## src/rtl/div_pkg.sv

```systemverilog
// rtl/div_pkg.sv - shared types and constants for the div48by24 restoring divider
// Contents: FSM state type, default widths, counter width, divide-by-zero quotient.
package div_pkg;

  localparam int DW_DEF = 48;
  localparam int VW_DEF = 24;
  localparam int CNT_W  = $clog2(DW_DEF);

  // Quotient reported on divide-by-zero; sliced down to the datapath width.
  localparam logic [63:0] DZ_QUOT = '1;

  typedef enum logic [1:0] {
    S_IDLE   = 2'd0,
    S_DIVIDE = 2'd1,
    S_DONE   = 2'd2
  } state_t;

endpackage

```

## src/rtl/div_lzc8.sv

```systemverilog
// rtl/div_lzc8.sv - byte-granular leading-zero counter for the divider skip path
// Ports:
//   data  in   DW   value to scan, MSB byte first
//   lz8   out  LZW  number of all-zero leading bytes (DW/8 when data is zero)
module div_lzc8 #(
  parameter int DW  = 48,
  parameter int LZW = $clog2(DW / 8 + 1)
) (
  input  logic [DW-1:0]  data,
  output logic [LZW-1:0] lz8
);

  logic found;

  always_comb begin
    lz8   = '0;
    found = 1'b0;
    for (int g = DW / 8 - 1; g >= 0; g--) begin
      if (!found) begin
        if (data[g*8 +: 8] == 8'h00) begin
          lz8 = lz8 + LZW'(1);
        end else begin
          found = 1'b1;
        end
      end
    end
  end

endmodule

```

## src/rtl/div48by24.sv

```systemverilog
// rtl/div48by24.sv - sequential restoring divider, one quotient bit per clock
// Optional build macro: DIV_LZ_SKIP_EN (pre-shifts away leading zero bytes of the dividend).
// Ports:
//   clk          in   1   system clock
//   rst_n        in   1   synchronous active-low reset
//   start        in   1   request, sampled only in IDLE
//   dividend     in   DW  captured on accept
//   divisor      in   VW  captured on accept
//   busy         out  1   operation in flight
//   out_valid    out  1   one-cycle result pulse, results held afterwards
//   quotient     out  DW  result
//   remainder    out  VW  result
//   div_by_zero  out  1   divisor was zero for the reported result
module div48by24
  import div_pkg::*;
#(
  parameter int DW = DW_DEF,
  parameter int VW = VW_DEF
) (
  input  logic          clk,
  input  logic          rst_n,
  input  logic          start,
  input  logic [DW-1:0] dividend,
  input  logic [VW-1:0] divisor,
  output logic          busy,
  output logic          out_valid,
  output logic [DW-1:0] quotient,
  output logic [VW-1:0] remainder,
  output logic          div_by_zero
);

  localparam int CW = (DW == DW_DEF) ? CNT_W : $clog2(DW);

  state_t        state_q, state_d;
  logic [CW-1:0] count_q, count_d;
  // Dividend shifts out of the top while quotient bits fill the vacated bottom.
  logic [DW-1:0] sreg_q, sreg_d;
  // Partial remainder is always < divisor, so VW bits hold it between cycles;
  // only the shifted trial value needs the extra bit.
  logic [VW-1:0] pr_q, pr_d;
  logic [VW-1:0] divisor_q, divisor_d;
  logic          busy_q, busy_d;
  logic          out_valid_q, out_valid_d;
  logic [DW-1:0] quotient_q, quotient_d;
  logic [VW-1:0] remainder_q, remainder_d;
  logic          dbz_q, dbz_d;
  logic [VW:0]   pr_shift;

`ifdef DIV_LZ_SKIP_EN
  localparam int NG  = DW / 8;
  localparam int LZW = $clog2(NG + 1);
  logic [LZW-1:0] lz8;

  div_lzc8 #(
    .DW  (DW),
    .LZW (LZW)
  ) u_lzc (
    .data (dividend),
    .lz8  (lz8)
  );
`endif

  always_comb begin
    state_d     = state_q;
    count_d     = count_q;
    sreg_d      = sreg_q;
    pr_d        = pr_q;
    divisor_d   = divisor_q;
    busy_d      = busy_q;
    out_valid_d = 1'b0;
    quotient_d  = quotient_q;
    remainder_d = remainder_q;
    dbz_d       = dbz_q;
    pr_shift    = {pr_q, sreg_q[DW-1]};

    case (state_q)
      S_IDLE: begin
        if (start) begin
          divisor_d = divisor;
          sreg_d    = dividend;
          pr_d      = '0;
          count_d   = CW'(DW - 1);
          busy_d    = 1'b1;
          if (divisor == '0) begin
            state_d = S_DONE;
          end else begin
`ifdef DIV_LZ_SKIP_EN
            if (int'(lz8) == NG) begin
              // Zero dividend: sreg and pr are already the 0/0 result.
              state_d = S_DONE;
            end else begin
              sreg_d  = dividend << (8 * int'(lz8));
              count_d = CW'(DW - 1 - 8 * int'(lz8));
              state_d = S_DIVIDE;
            end
`else
            state_d = S_DIVIDE;
`endif
          end
        end
      end

      S_DIVIDE: begin
        if (pr_shift >= {1'b0, divisor_q}) begin
          pr_d   = VW'(pr_shift - {1'b0, divisor_q});
          sreg_d = {sreg_q[DW-2:0], 1'b1};
        end else begin
          pr_d   = pr_shift[VW-1:0];
          sreg_d = {sreg_q[DW-2:0], 1'b0};
        end
        count_d = count_q - CW'(1);
        if (count_q == '0) begin
          state_d = S_DONE;
        end
      end

      S_DONE: begin
        out_valid_d = 1'b1;
        busy_d      = 1'b0;
        state_d     = S_IDLE;
        // A zero divisor skipped DIVIDE, so sreg still holds the raw dividend.
        if (divisor_q == '0) begin
          quotient_d  = DZ_QUOT[DW-1:0];
          remainder_d = sreg_q[VW-1:0];
          dbz_d       = 1'b1;
        end else begin
          quotient_d  = sreg_q;
          remainder_d = pr_q;
          dbz_d       = 1'b0;
        end
      end

      default: begin
        state_d = S_IDLE;
      end
    endcase
  end

  always_ff @(posedge clk) begin
    if (!rst_n) begin
      state_q     <= S_IDLE;
      count_q     <= '0;
      sreg_q      <= '0;
      pr_q        <= '0;
      divisor_q   <= '0;
      busy_q      <= 1'b0;
      out_valid_q <= 1'b0;
      quotient_q  <= '0;
      remainder_q <= '0;
      dbz_q       <= 1'b0;
    end else begin
      state_q     <= state_d;
      count_q     <= count_d;
      sreg_q      <= sreg_d;
      pr_q        <= pr_d;
      divisor_q   <= divisor_d;
      busy_q      <= busy_d;
      out_valid_q <= out_valid_d;
      quotient_q  <= quotient_d;
      remainder_q <= remainder_d;
      dbz_q       <= dbz_d;
    end
  end

  assign busy        = busy_q;
  assign out_valid   = out_valid_q;
  assign quotient    = quotient_q;
  assign remainder   = remainder_q;
  assign div_by_zero = dbz_q;

endmodule

```

## config.mk

```make
export PLATFORM = ihp-sg13g2
export DESIGN_NAME = div48by24
export DESIGN_NICKNAME = d
export VERILOG_FILES = /design/src/rtl/div_pkg.sv /design/src/rtl/div_lzc8.sv /design/src/rtl/div48by24.sv
export SDC_FILE = /design/constraint.sdc
export NUM_CORES = 1
export LEC_CHECK = 0
export ABC_AREA = 1
export CAP_MARGIN = 20
export CORE_ASPECT_RATIO = 1.25
export CORE_MARGIN = 25
export CORE_UTILIZATION = 35
export CTS_CLUSTER_SIZE = 5
export DETAILED_ROUTE_END_ITERATION = 12
export DONT_BUFFER_PORTS = 1
export MAX_ROUTING_LAYER = Metal4
export PLACE_DENSITY = 0.6
export SKIP_LAST_GASP = 1
export SLEW_MARGIN = 25
export SYNTH_ARGS = -nofsm -noshare
export SYNTH_HDL_FRONTEND = slang
export SYNTH_SLANG_ARGS = --single-unit
```

## constraint.sdc

```tcl
create_clock -name clk -period 2.02 [get_ports clk]
set_clock_uncertainty 0.15 [all_clocks]
set_input_delay 0.202 -clock clk [delete_from_list [all_inputs] [get_ports clk]]
set_output_delay 0.202 -clock clk [all_outputs]
set_load 0.02 [all_outputs]
```

-- Word level (Yosys, flattened, before mapping)
Cells that the tools add are included.
- bits in registers: 179
- latch bits: 0
- bits in writable memories: 0
- memory bits (read-only): 0
- output and inout bits: 75
- word-level logic and storage cells: 45
- memories kept: 0
- $add $sub $neg: 2
- multiply operators: 0
- div/mod/pow operators: 0
- $lt $le $gt $ge: 1
- equality and inequality tests: 4
- shift-type cells: 0
- muxes and demuxes: 18
- bitwise gates (word level): 0
- reduce and logical (&&, ||, !) cells: 10
- operators with widths (kind ; count):
    two-way mux 48 bit ; 2
    one-hot mux 48 bit (2 select lines) ; 1
    two-way mux 24 bit ; 3
    zero test 24 bit ; 2
    one-hot mux 24 bit (2 select lines) ; 1
    >= comparator 25 x 24 -> 1 bit ; 1
    subtractor 24 bit ; 1
    one-hot mux 6 bit (2 select lines) ; 1
    AND reduction 2 bit ; 4
    zero test 6 bit ; 1
    two-way mux 2 bit ; 3
    two-way mux 6 bit ; 1
    subtractor 6 x 1 -> 6 bit (second input constant) ; 1
    two-way mux 1 bit ; 4
    != test 2 bit (second input constant) ; 2
    one-hot mux 2 bit (2 select lines) ; 1
    nonzero test 2 bit ; 2
    == test 2 x 1 -> 1 bit (second input constant) ; 1
    == test 2 bit (second input constant) ; 1
    zero test 2 bit ; 1
    one-hot mux 1 bit (2 select lines) ; 1

-- Depth between registers and ports, before layout
Gate-level depths: netlist of the first run.
- depth after elaboration: 4
- depth in mapped cells: 32
- gate-level depth less buffers: 31

-- Least setup slack after synthesis of the first run
OpenSTA, ideal clock, no wires.
- path kind: register to register
- from: register divisor_q[0]
- to: register pr_q[21]
- arrival time: 1893 ps
- required time: 1744 ps
- slack: -149 ps
- cell stages (with the launch flop): 33
- clock period less this slack: 2169 ps
- path through: dfrbpq_1 -> inv_4 -> nor2_2 -> o21ai_1 -> nand2_2 -> nand2_2 -> nand2_2 -> nand3_1 -> nand3_1 -> nand2_2 -> nand3_1 -> nand2_2 -> nand2_2 -> nand2_2 -> nand2_2 -> nand2_2 -> nand2_2 -> nand2_2 -> nand2_2 -> nand2_2 -> nand2_2 -> nand2_2 -> nand2_2 -> nand2_2 -> nand2_2 -> nand2_2 -> nand2_2 -> nand2_2 -> nand2_2 -> inv_8 -> buf_16 -> a21oi_2 -> a21oi_2
- word-level cells in the longest chain between the ends: 3
- elaborated cells on any way between the ends: 4
- those cells by class: add/sub: 1; order compare: 1; mux: 2
- RTL lines (item ; line ; text):
    start, declared ; div48by24.sv:41 ; logic [VW-1:0] divisor_q, divisor_d;
    start signal, assigned ; div48by24.sv:156 ; divisor_q <= divisor_d;
    subtractor 24 bit or >= comparator 25 x 24 -> 1 bit (tied branches) ; div48by24.sv:105, div48by24.sv:104 ;
    two-way mux 24 bit (*) ; div48by24.sv:104 ; if (pr_shift >= {1'b0, divisor_q}) begin
    one-hot mux 24 bit (2 select lines) (*) ; div48by24.sv:76 ; case (state_q)
    end signal, assigned ; div48by24.sv:155 ; pr_q <= pr_d;
    end, declared ; div48by24.sv:40 ; logic [VW-1:0] pr_q, pr_d;
Every way passes the cells marked *; elsewhere a longest branch is shown, timed or not.
A chain may end at the register's enable or synchronous reset.

-- Worst setup path in the final report of the first run
- from: register divisor_q[1]
- to: register pr_q[5]
The elaborated chain is that of the path after synthesis.

==> results.yml, run 1 <==
status:
  status: "finished, violations left"
  violations: "max-fanout violations, negative setup slack"
critical_path:
  cp_max_fo: 3
  cpMaxStageDelayCell: "dfrbpq_2"
  required_ns: 2.11
  critPathMaxStageDelay_ns: 0.19
  end_kind: "flip-flop"
  crit_top_cell: "nand2_2"
  crit_path_start_kind: "flip-flop"
  path_class: "flip-flop to flip-flop"
  r2r_setup_slack_ns: -0.30
  crit_arrival_ns: 2.41
synth:
  synth_largest_area_cell: "dfrbpq_1"
  yosysWarnings: 1
  yosysMostFrequentCell: "a21oi_1"
  ys.flop_type: "dfrbpq_1"
  avgSynthCellArea_um2: 14.2
  ys_types: 29
  ys_top_cells_by_area: "dfrbpq_1, a21oi_1, o21ai_1"
  synth_top_cells_by_count: "a21oi_1, o21ai_1, dfrbpq_1, nand2_1, inv_1"
  synthCells: 1226
  yosysTopAreaCellShare: 0.502
  synth_seq_area_share: 0.502
  yosys_register_bits: 179
  synthesis.area_um2: 17500
clock_network:
  clk_pin_slew_ns: 0.03
  cts_made_buffers: 49
  clockBufferDepth: 3
  cts_tree: "built"
  clockRootBuffer: "buf_8"
  htree_levels: 5
  insertion_delay_ns: 0.37
  cts_sinks: 179
detailed_routing:
  viasPerCell: 5.32
  drc: 0
  avgRoutedWirePerCell_um: 24.5
  vias: 9535
  first_iter_violations: 483
  wl_metal3_mm: 17.8
  wl_metal4_mm: 1.36
  wl_metal2_mm: 24.8
  drt-total-wl_mm: 43.9
  detail-route-antenna-nets: 0
  dr.pass1.iters: 4
power_and_ir_drop:
  combinationalPowerShare: 0.240
  p_int_uw: 9050
  p_seq_frac: 0.465
  swShare: 0.247
  clockPowerShare: 0.296
  pwr_density_cell_nw_per_um2: 494
  finalPower_uw: 12000
  p_sw_uw: 2970
  leakagePower_uw: 1.67
  ir_drop_mv: 13.6
sta:
  setup_ws_ns: -0.300
  relSlewSlack: 0.853
  rsz0062_at_grt: "yes"
  fin_crit_sh: 1.15
  max_freq_mhz: 431
  tightest_slew_ns: 0.370
  drv_fanout: 1
  tns_ns: -6.79
  post-route-min-period_ns: 2.32
  setup_violations: 25
  drv_slew: 0
  hold_violations: 0
  hold_ws_ns: 0.0144
grt:
  antenna_found_initial: 0
  grt_start_max_net_pins: 82
  grt_pass1_vias: 9605
  gr-total-overflow: 0
  grt_first_pass_wirelength_mm: 66.8
  grt_usage: 0.107
place:
  io_buffers: 0
  dp_hpwl_mm: 33.2
  gp_congestion: 0.640
  place_ws_ns: -0.226
finish:
  num-nets-final: 1854
  fin_util: 0.497
  diodes: 0
  syn_to_final_growth_pct: 39.3
  drive_gt1_frac: 0.0860
die:
  start_util: 0.357
  dieArea_um2: 74900
  ioPinCount: 150
  core_um2: 48900
  taps: 0
  die_h_um: 300
  die_w_um: 250
  row_count: 65
flow_run:
  cap_violations: 0
worst_hold_path:
  hold_class: "input port to flip-flop"
## power by group through the flow
stage	clock network (uW)	logic, uW	registers, uW
3_3_place_gp	0	2050	5630
4_1_cts	3610	2790	5590
5_1_grt	3760	3190	5620
3_5_place_dp	0	2060	5630
6_report	3550	2880	5590
2_1_floorplan	0	1450	5540
## path summary, 6_finish.rpt
kind | from | to | cells past startpoint
setup / recovery | divisor_q[1] | pr_q[5] | 32
hold / removal | divisor[3] | state_q[1] | 4
setup reg to reg | divisor_q[1] | pr_q[5] | 32
hold reg to reg | count_q[4] | count_q[4] | 2
## worst max-delay path, delay by kind of cell, from the launching register on
kind,cells,cell delay (ns)
AOI/OAI and AO/OA,3,0.25
and+or+nand+nor,27,1.48
DFF,1,0.19
buffers and inverters,2,0.15
## timing repair
| action | 4_1_cts | 5_1_grt |
|---|---|---|
| pin swaps | 12 | 27 |
| setup buffers | 75 | 6 |
| cloned | 0 | 0 |
| gates resized for setup | 20 | 18 |
| hold endpoints to repair | 86 | 0 |
| hold buffers | 153 | 0 |
| endpoints found under the setup margin | 25 | 36 |
## cell usage in the layout (no fill, tap or decap), drive strengths merged
cell and instances:
a21oi 242, and2 3, inv 169, nor4 7
o21ai 184, nor2 130, nand2 185, nor2b 7
dlygate4sd3 153, dfrbpq 179, nand4 6, a21o 1
xnor2 19, nand3 12, tiehi 179, nand3b 1
nor3 1, nand2b 6, buf 299, xor2 7
a22oi 1
## registers in the layout (all words and copies together), names as in the netlist
register,cells
quotient,48
sreg_q,48
divisor_q,24
pr_q,24
remainder,24
count_q,6
state_q,2
busy,1
div_by_zero,1
out_valid,1
## cell type report
type | instances | area, um2
Clock inverter | 13 | 70.8
Clock buffer | 50 | 1510
Sequential cell | 179 | 8780
Multi-Input combinational cell | 812 | 7310
Inverter | 156 | 875
Timing Repair Buffer | 402 | 4480
Tie cell | 179 | 1300
Fill cell | 2948 | 24600
## per-layer routing
| metal | GRT usage | part of all wire |
|---|---|---|
| Metal5 | - | 0 |
| Metal2 | 0.203 | 0.56 |
| Metal3 | 0.114 | 0.41 |
| Metal4 | 0.00225 | 0.031 |
## per-stage QoR
step / instances / cell area, um2
floorplan: 1404 / 18800
global placement: 1505 / 19500
detailed placement: 1505 / 19500
CTS: 1795 / 24300
global route: 1791 / 24300
finish: 1791 / 24300
## kinds of logic (layout without fill, tap and decap cells)
group	after synthesis	in the layout	synth area share
other cells	1	179	0.000416
xor+xnor	26	26	0.0216
compound gates	428	428	0.228
flops	179	179	0.502
buf+inv	234	621	0.0870
simple gates	358	358	0.161
Note: power is estimated with default switching activity, not from simulation.
==> run 2: changes to the inputs <==
BUFFER_PORTS_ARGS = -buffer_cell sg13g2_buf_4   (was unset)
DONT_BUFFER_PORTS = unset   (was 1)
PLACE_DENSITY = 0.64   (was 0.6)
==> results.yml, run 2 (synthesis results as in run 1) <==
status:
  status: "finished, violations left"
  violations: "max-fanout violations, negative setup slack"
place:
  io_buffers: 149
  gp_congestion: 0.643
  dp_hpwl_mm: 34.2
  place_ws_ns: -0.247
worst_hold_path:
  hold_class: "flip-flop to flip-flop"
  worst_hold_startpoint: "remainder[10]"
clock_network:
  cts_sinks: 179
  clockRootBuffer: "buf_8"
  clk_pin_slew_ns: 0.03
  clockBufferDepth: 3
  insertion_delay_ns: 0.38
  cts_made_buffers: 49
  htree_levels: 5
  cts_tree: "built"
die:
  dieArea_um2: 74900
  row_count: 65
  taps: 0
  core_um2: 48900
  start_util: 0.357
  die_h_um: 300
  die_w_um: 250
  ioPinCount: 150
critical_path:
  r2r_start: "divisor_q[0]"
  r2r_setup_slack_ns: -0.35
  crit_family: "simple AND/OR/NAND/NOR gates"
  crit_path_start_kind: "flip-flop"
  cp_max_fo: 2
  path_class: "flip-flop to flip-flop"
  critPathMaxStageDelay_ns: 0.19
  crit_arrival_ns: 2.46
  crit_start: "divisor_q[0]"
  required_ns: 2.11
  end_kind: "flip-flop"
  cp_num_buf_inv: 10
  crit_top_cell: "nand2_2"
  cpMaxStageDelayCell: "dfrbpq_2"
sta:
  relSlewSlack: 0.858
  post-route-min-period_ns: 2.37
  tns_ns: -7.63
  drv_slew: 0
  hold_violations: 0
  setup_violations: 35
  tightest_slew_ns: 0.356
  rsz0062_at_grt: "yes"
  fin_crit_sh: 1.17
  setup_ws_ns: -0.348
  max_freq_mhz: 422
  drv_fanout: 1
detailed_routing:
  avgRoutedWirePerCell_um: 23.7
  drt-total-wl_mm: 44.1
  dr.pass1.iters: 7
  vias: 9839
  viasPerCell: 5.28
  drc: 0
  first_iter_violations: 575
  detail-route-antenna-nets: 0
finish:
  syn_to_final_growth_pct: 46.3
  layout_commonest_cell: "buf_1"
  diodes: 0
  layout_common_cells: "buf_1, a21oi_1, o21ai_1"
  num-nets-final: 1926
  fillers: 2819
  drive_gt1_frac: 0.180
grt:
  grt_start_max_net_pins: 17
  grt_first_pass_wirelength_mm: 67.2
  antenna_found_initial: 0
  gr-total-overflow: 0
  grt_usage: 0.108
  grt_pass1_vias: 9953
power_and_ir_drop:
  pwr_density_cell_nw_per_um2: 465
  leakagePower_uw: 1.64
  ir_drop_mv: 12.8
flow_run:
  cap_violations: 0
-- run 2: cell types whose count changed in the layout (fill, tap and decap cells not counted), sizes merged --
| cell | before | now |
|---|---|---|
| buf | 299 | 450 |
| dlygate4sd3 | 153 | 74 |
-- run 2: cell type report --
type | count | area, um2 | share of cell area
sequential | 179 | 8780 | 0.344
tie | 179 | 1300 | 0.0509
clock buffer | 50 | 1510 | 0.0592
multi-input combinational | 812 | 7360 | 0.288
inverter | 156 | 875 | 0.0342
clock inverter | 13 | 70.8 | 0.00277
timing repair buffer | 474 | 5650 | 0.221
-- run 2: final timing paths --
kind,to,cells after the start
worst min register to register,remainder[10],2
worst max register to register,pr_q[15],29
worst min-delay path,remainder[10],2
worst max-delay path,pr_q[15],29
-- run 2: repair_timing --
| item | 4_1_cts | 5_1_grt |
|---|---|---|
| setup buffers | 56 | 9 |
| hold buffers | 74 | 0 |
| resized for setup | 22 | 72 |
| pin swaps | 13 | 31 |
| endpoints found under the hold margin | 81 | 0 |
| endpoints found under the setup margin | 25 | 98 |
-- run 2: power by group --
group	total, uW	internal [uW]	switching (uW)
registers	5520	5330	189
clock network	3560	2380	1180
logic	2810	1220	1590
-- run 2: tightest hold or removal path, delay by kind of cell (launching register included) --
family                 cells  cell delay [ns]
AOI/OAI and AO/OA          1             0.05
buffers and inverters      1             0.04
DFF                        1             0.17
-- run 2: stage by stage --
step | cell area [um2] | power (uW) | hold slack, ns | utilization | instances
final | 25500 | 11900 | 0.147 | 0.522 | 1863
after global routing | 25500 | 12500 | 0.166 | 0.522 | 1863
after global placement | 21800 | 7860 | 0.132 | 0.446 | 1673
after detailed placement | 21800 | 7880 | 0.141 | 0.446 | 1673
after CTS | 25200 | 11800 | 0.152 | 0.515 | 1864
after floorplan | 18800 | 6990 | 0.127 | - | 1404
-- run 2: per-layer routing --
layer / vias to the layer above / wire (um) / GRT usage
Metal4: 0 / 1840 / 0.00317
Metal5: - / 0 / -
Metal3: 234 / 17300 / 0.111
Metal2: 4384 / 25000 / 0.208
Metal1: 5221 / - / -
==> run 3: changes to the inputs <==
CORE_ASPECT_RATIO = unset   (was 1.25)
TNS_END_PERCENT = 30   (was unset)
==> results.yml, run 3 (synthesis results as in run 1) <==
clock_network:
  cts_sinks: 179
  insertion_delay_ns: 0.38
  clockBufferDepth: 3
  cts_made_buffers: 49
  clockRootBuffer: "buf_8"
  clk_pin_slew_ns: 0.03
  htree_levels: 5
  cts_tree: "built"
detailed_routing:
  drt-total-wl_mm: 43.0
  drc: 0
  viasPerCell: 5.22
  vias: 9659
  first_iter_violations: 487
  dr.pass1.iters: 4
  detail-route-antenna-nets: 0
  avgRoutedWirePerCell_um: 23.2
grt:
  grt_usage: 0.106
  antenna_found_initial: 0
  grt_pass1_vias: 9999
  gr-total-overflow: 0
  grt_first_pass_wirelength_mm: 66.6
  grt_start_max_net_pins: 17
finish:
  fin_util: 0.514
  layout_common_cells: "buf_1, a21oi_1, o21ai_1"
  layout_commonest_cell: "buf_1"
  drive_gt1_frac: 0.157
  syn_to_final_growth_pct: 43.8
  num-nets-final: 1915
  final_cells: 1852
  diodes: 0
place:
  dp_hpwl_mm: 33.2
  io_buffers: 149
  gp_congestion: 0.647
  place_ws_ns: -0.250
  placedCellCount: 1653
die:
  die_h_um: 273
  start_util: 0.358
  die_w_um: 273
  taps: 0
  ioPinCount: 150
  core_um2: 48800
  dieArea_um2: 74700
  row_count: 58
sta:
  fin_crit_sh: 1.15
  max_freq_mhz: 430
  post-route-min-period_ns: 2.33
  rsz0062_at_grt: "yes"
  relSlewSlack: 0.876
  hold_ws_ns: 0.0143
  setup_ws_ns: -0.307
  setup_violations: 25
  hold_violations: 0
  drv_fanout: 1
  tns_ns: -6.77
  drv_slew: 0
  tightest_slew_ns: 0.312
status:
  violations: "max-fanout violations, negative setup slack"
  status: "finished, violations left"
critical_path:
  crit_path_start_kind: "flip-flop"
  cp_max_fo: 4
  r2r_setup_slack_ns: -0.31
  crit_arrival_ns: 2.42
  cpMaxStageDelayCell: "dfrbpq_2"
  path_class: "flip-flop to flip-flop"
  crit_top_cell: "nand2_2"
  end_kind: "flip-flop"
  critPathMaxStageDelay_ns: 0.19
  required_ns: 2.12
power_and_ir_drop:
  leakagePower_uw: 1.64
  pwr_density_cell_nw_per_um2: 471
  ir_drop_mv: 15.5
worst_hold_path:
  hold_class: "input port to flip-flop"
flow_run:
  cap_violations: 0
## run 3: worst max-delay path: cells and delay by family (launching register included)
family,cells,cell delay [ns]
and+or+nand+nor,27,1.47
DFF,1,0.19
AOI/OAI and AO/OA,3,0.24
buffers and inverters,2,0.16
## run 3: final timing paths
check | start | endpoint | depth (start not counted)
worst max register to register | divisor_q[1] | pr_q[5] | 32
worst min register to register | remainder[11] | remainder[11] | 2
worst min-delay path | rst_n | quotient[6] | 3
worst max-delay path | divisor_q[1] | pr_q[5] | 32
## run 3: through the flow
step                instance area (um2)  total power, uW
floorplan                         18800             6990
global placement                  21700             7790
detailed placement                21700             7810
CTS                               25100            11800
global route                      25100            12400
finish                            25100            11800
## run 3: final cells by class
class                   count  area (um2)
clock inverters            13        70.8
inverters                 156         873
flip-flops and latches    179        8780
clock buffers              50        1510
tie cells                 179        1300
fillers                  2859       23700
repair buffers            463        5330
multi-input cells         812        7250
## run 3: power breakdown
part	switching [uW]	total, uW	internal [uW]
clock	1200	3580	2380
combinational	1540	2750	1210
sequential	176	5510	5330
## run 3: per-layer routing
layer / global-route usage / routed length [um] / vias up
Metal3: 0.113 / 17400 / 182
Metal2: 0.202 / 24300 / 4265
Metal5: - / 0 / -
Metal1: - / - / 5212
Metal4: 0.00255 / 1260 / 0
## run 3: repair_timing
action	in CTS	in global routing
pin swaps	5	14
gates cloned	0	0
resized for setup	12	13
hold buffers	77	0
setup buffers	72	2
setup endpoints to repair	25	28
hold endpoints to repair	74	0
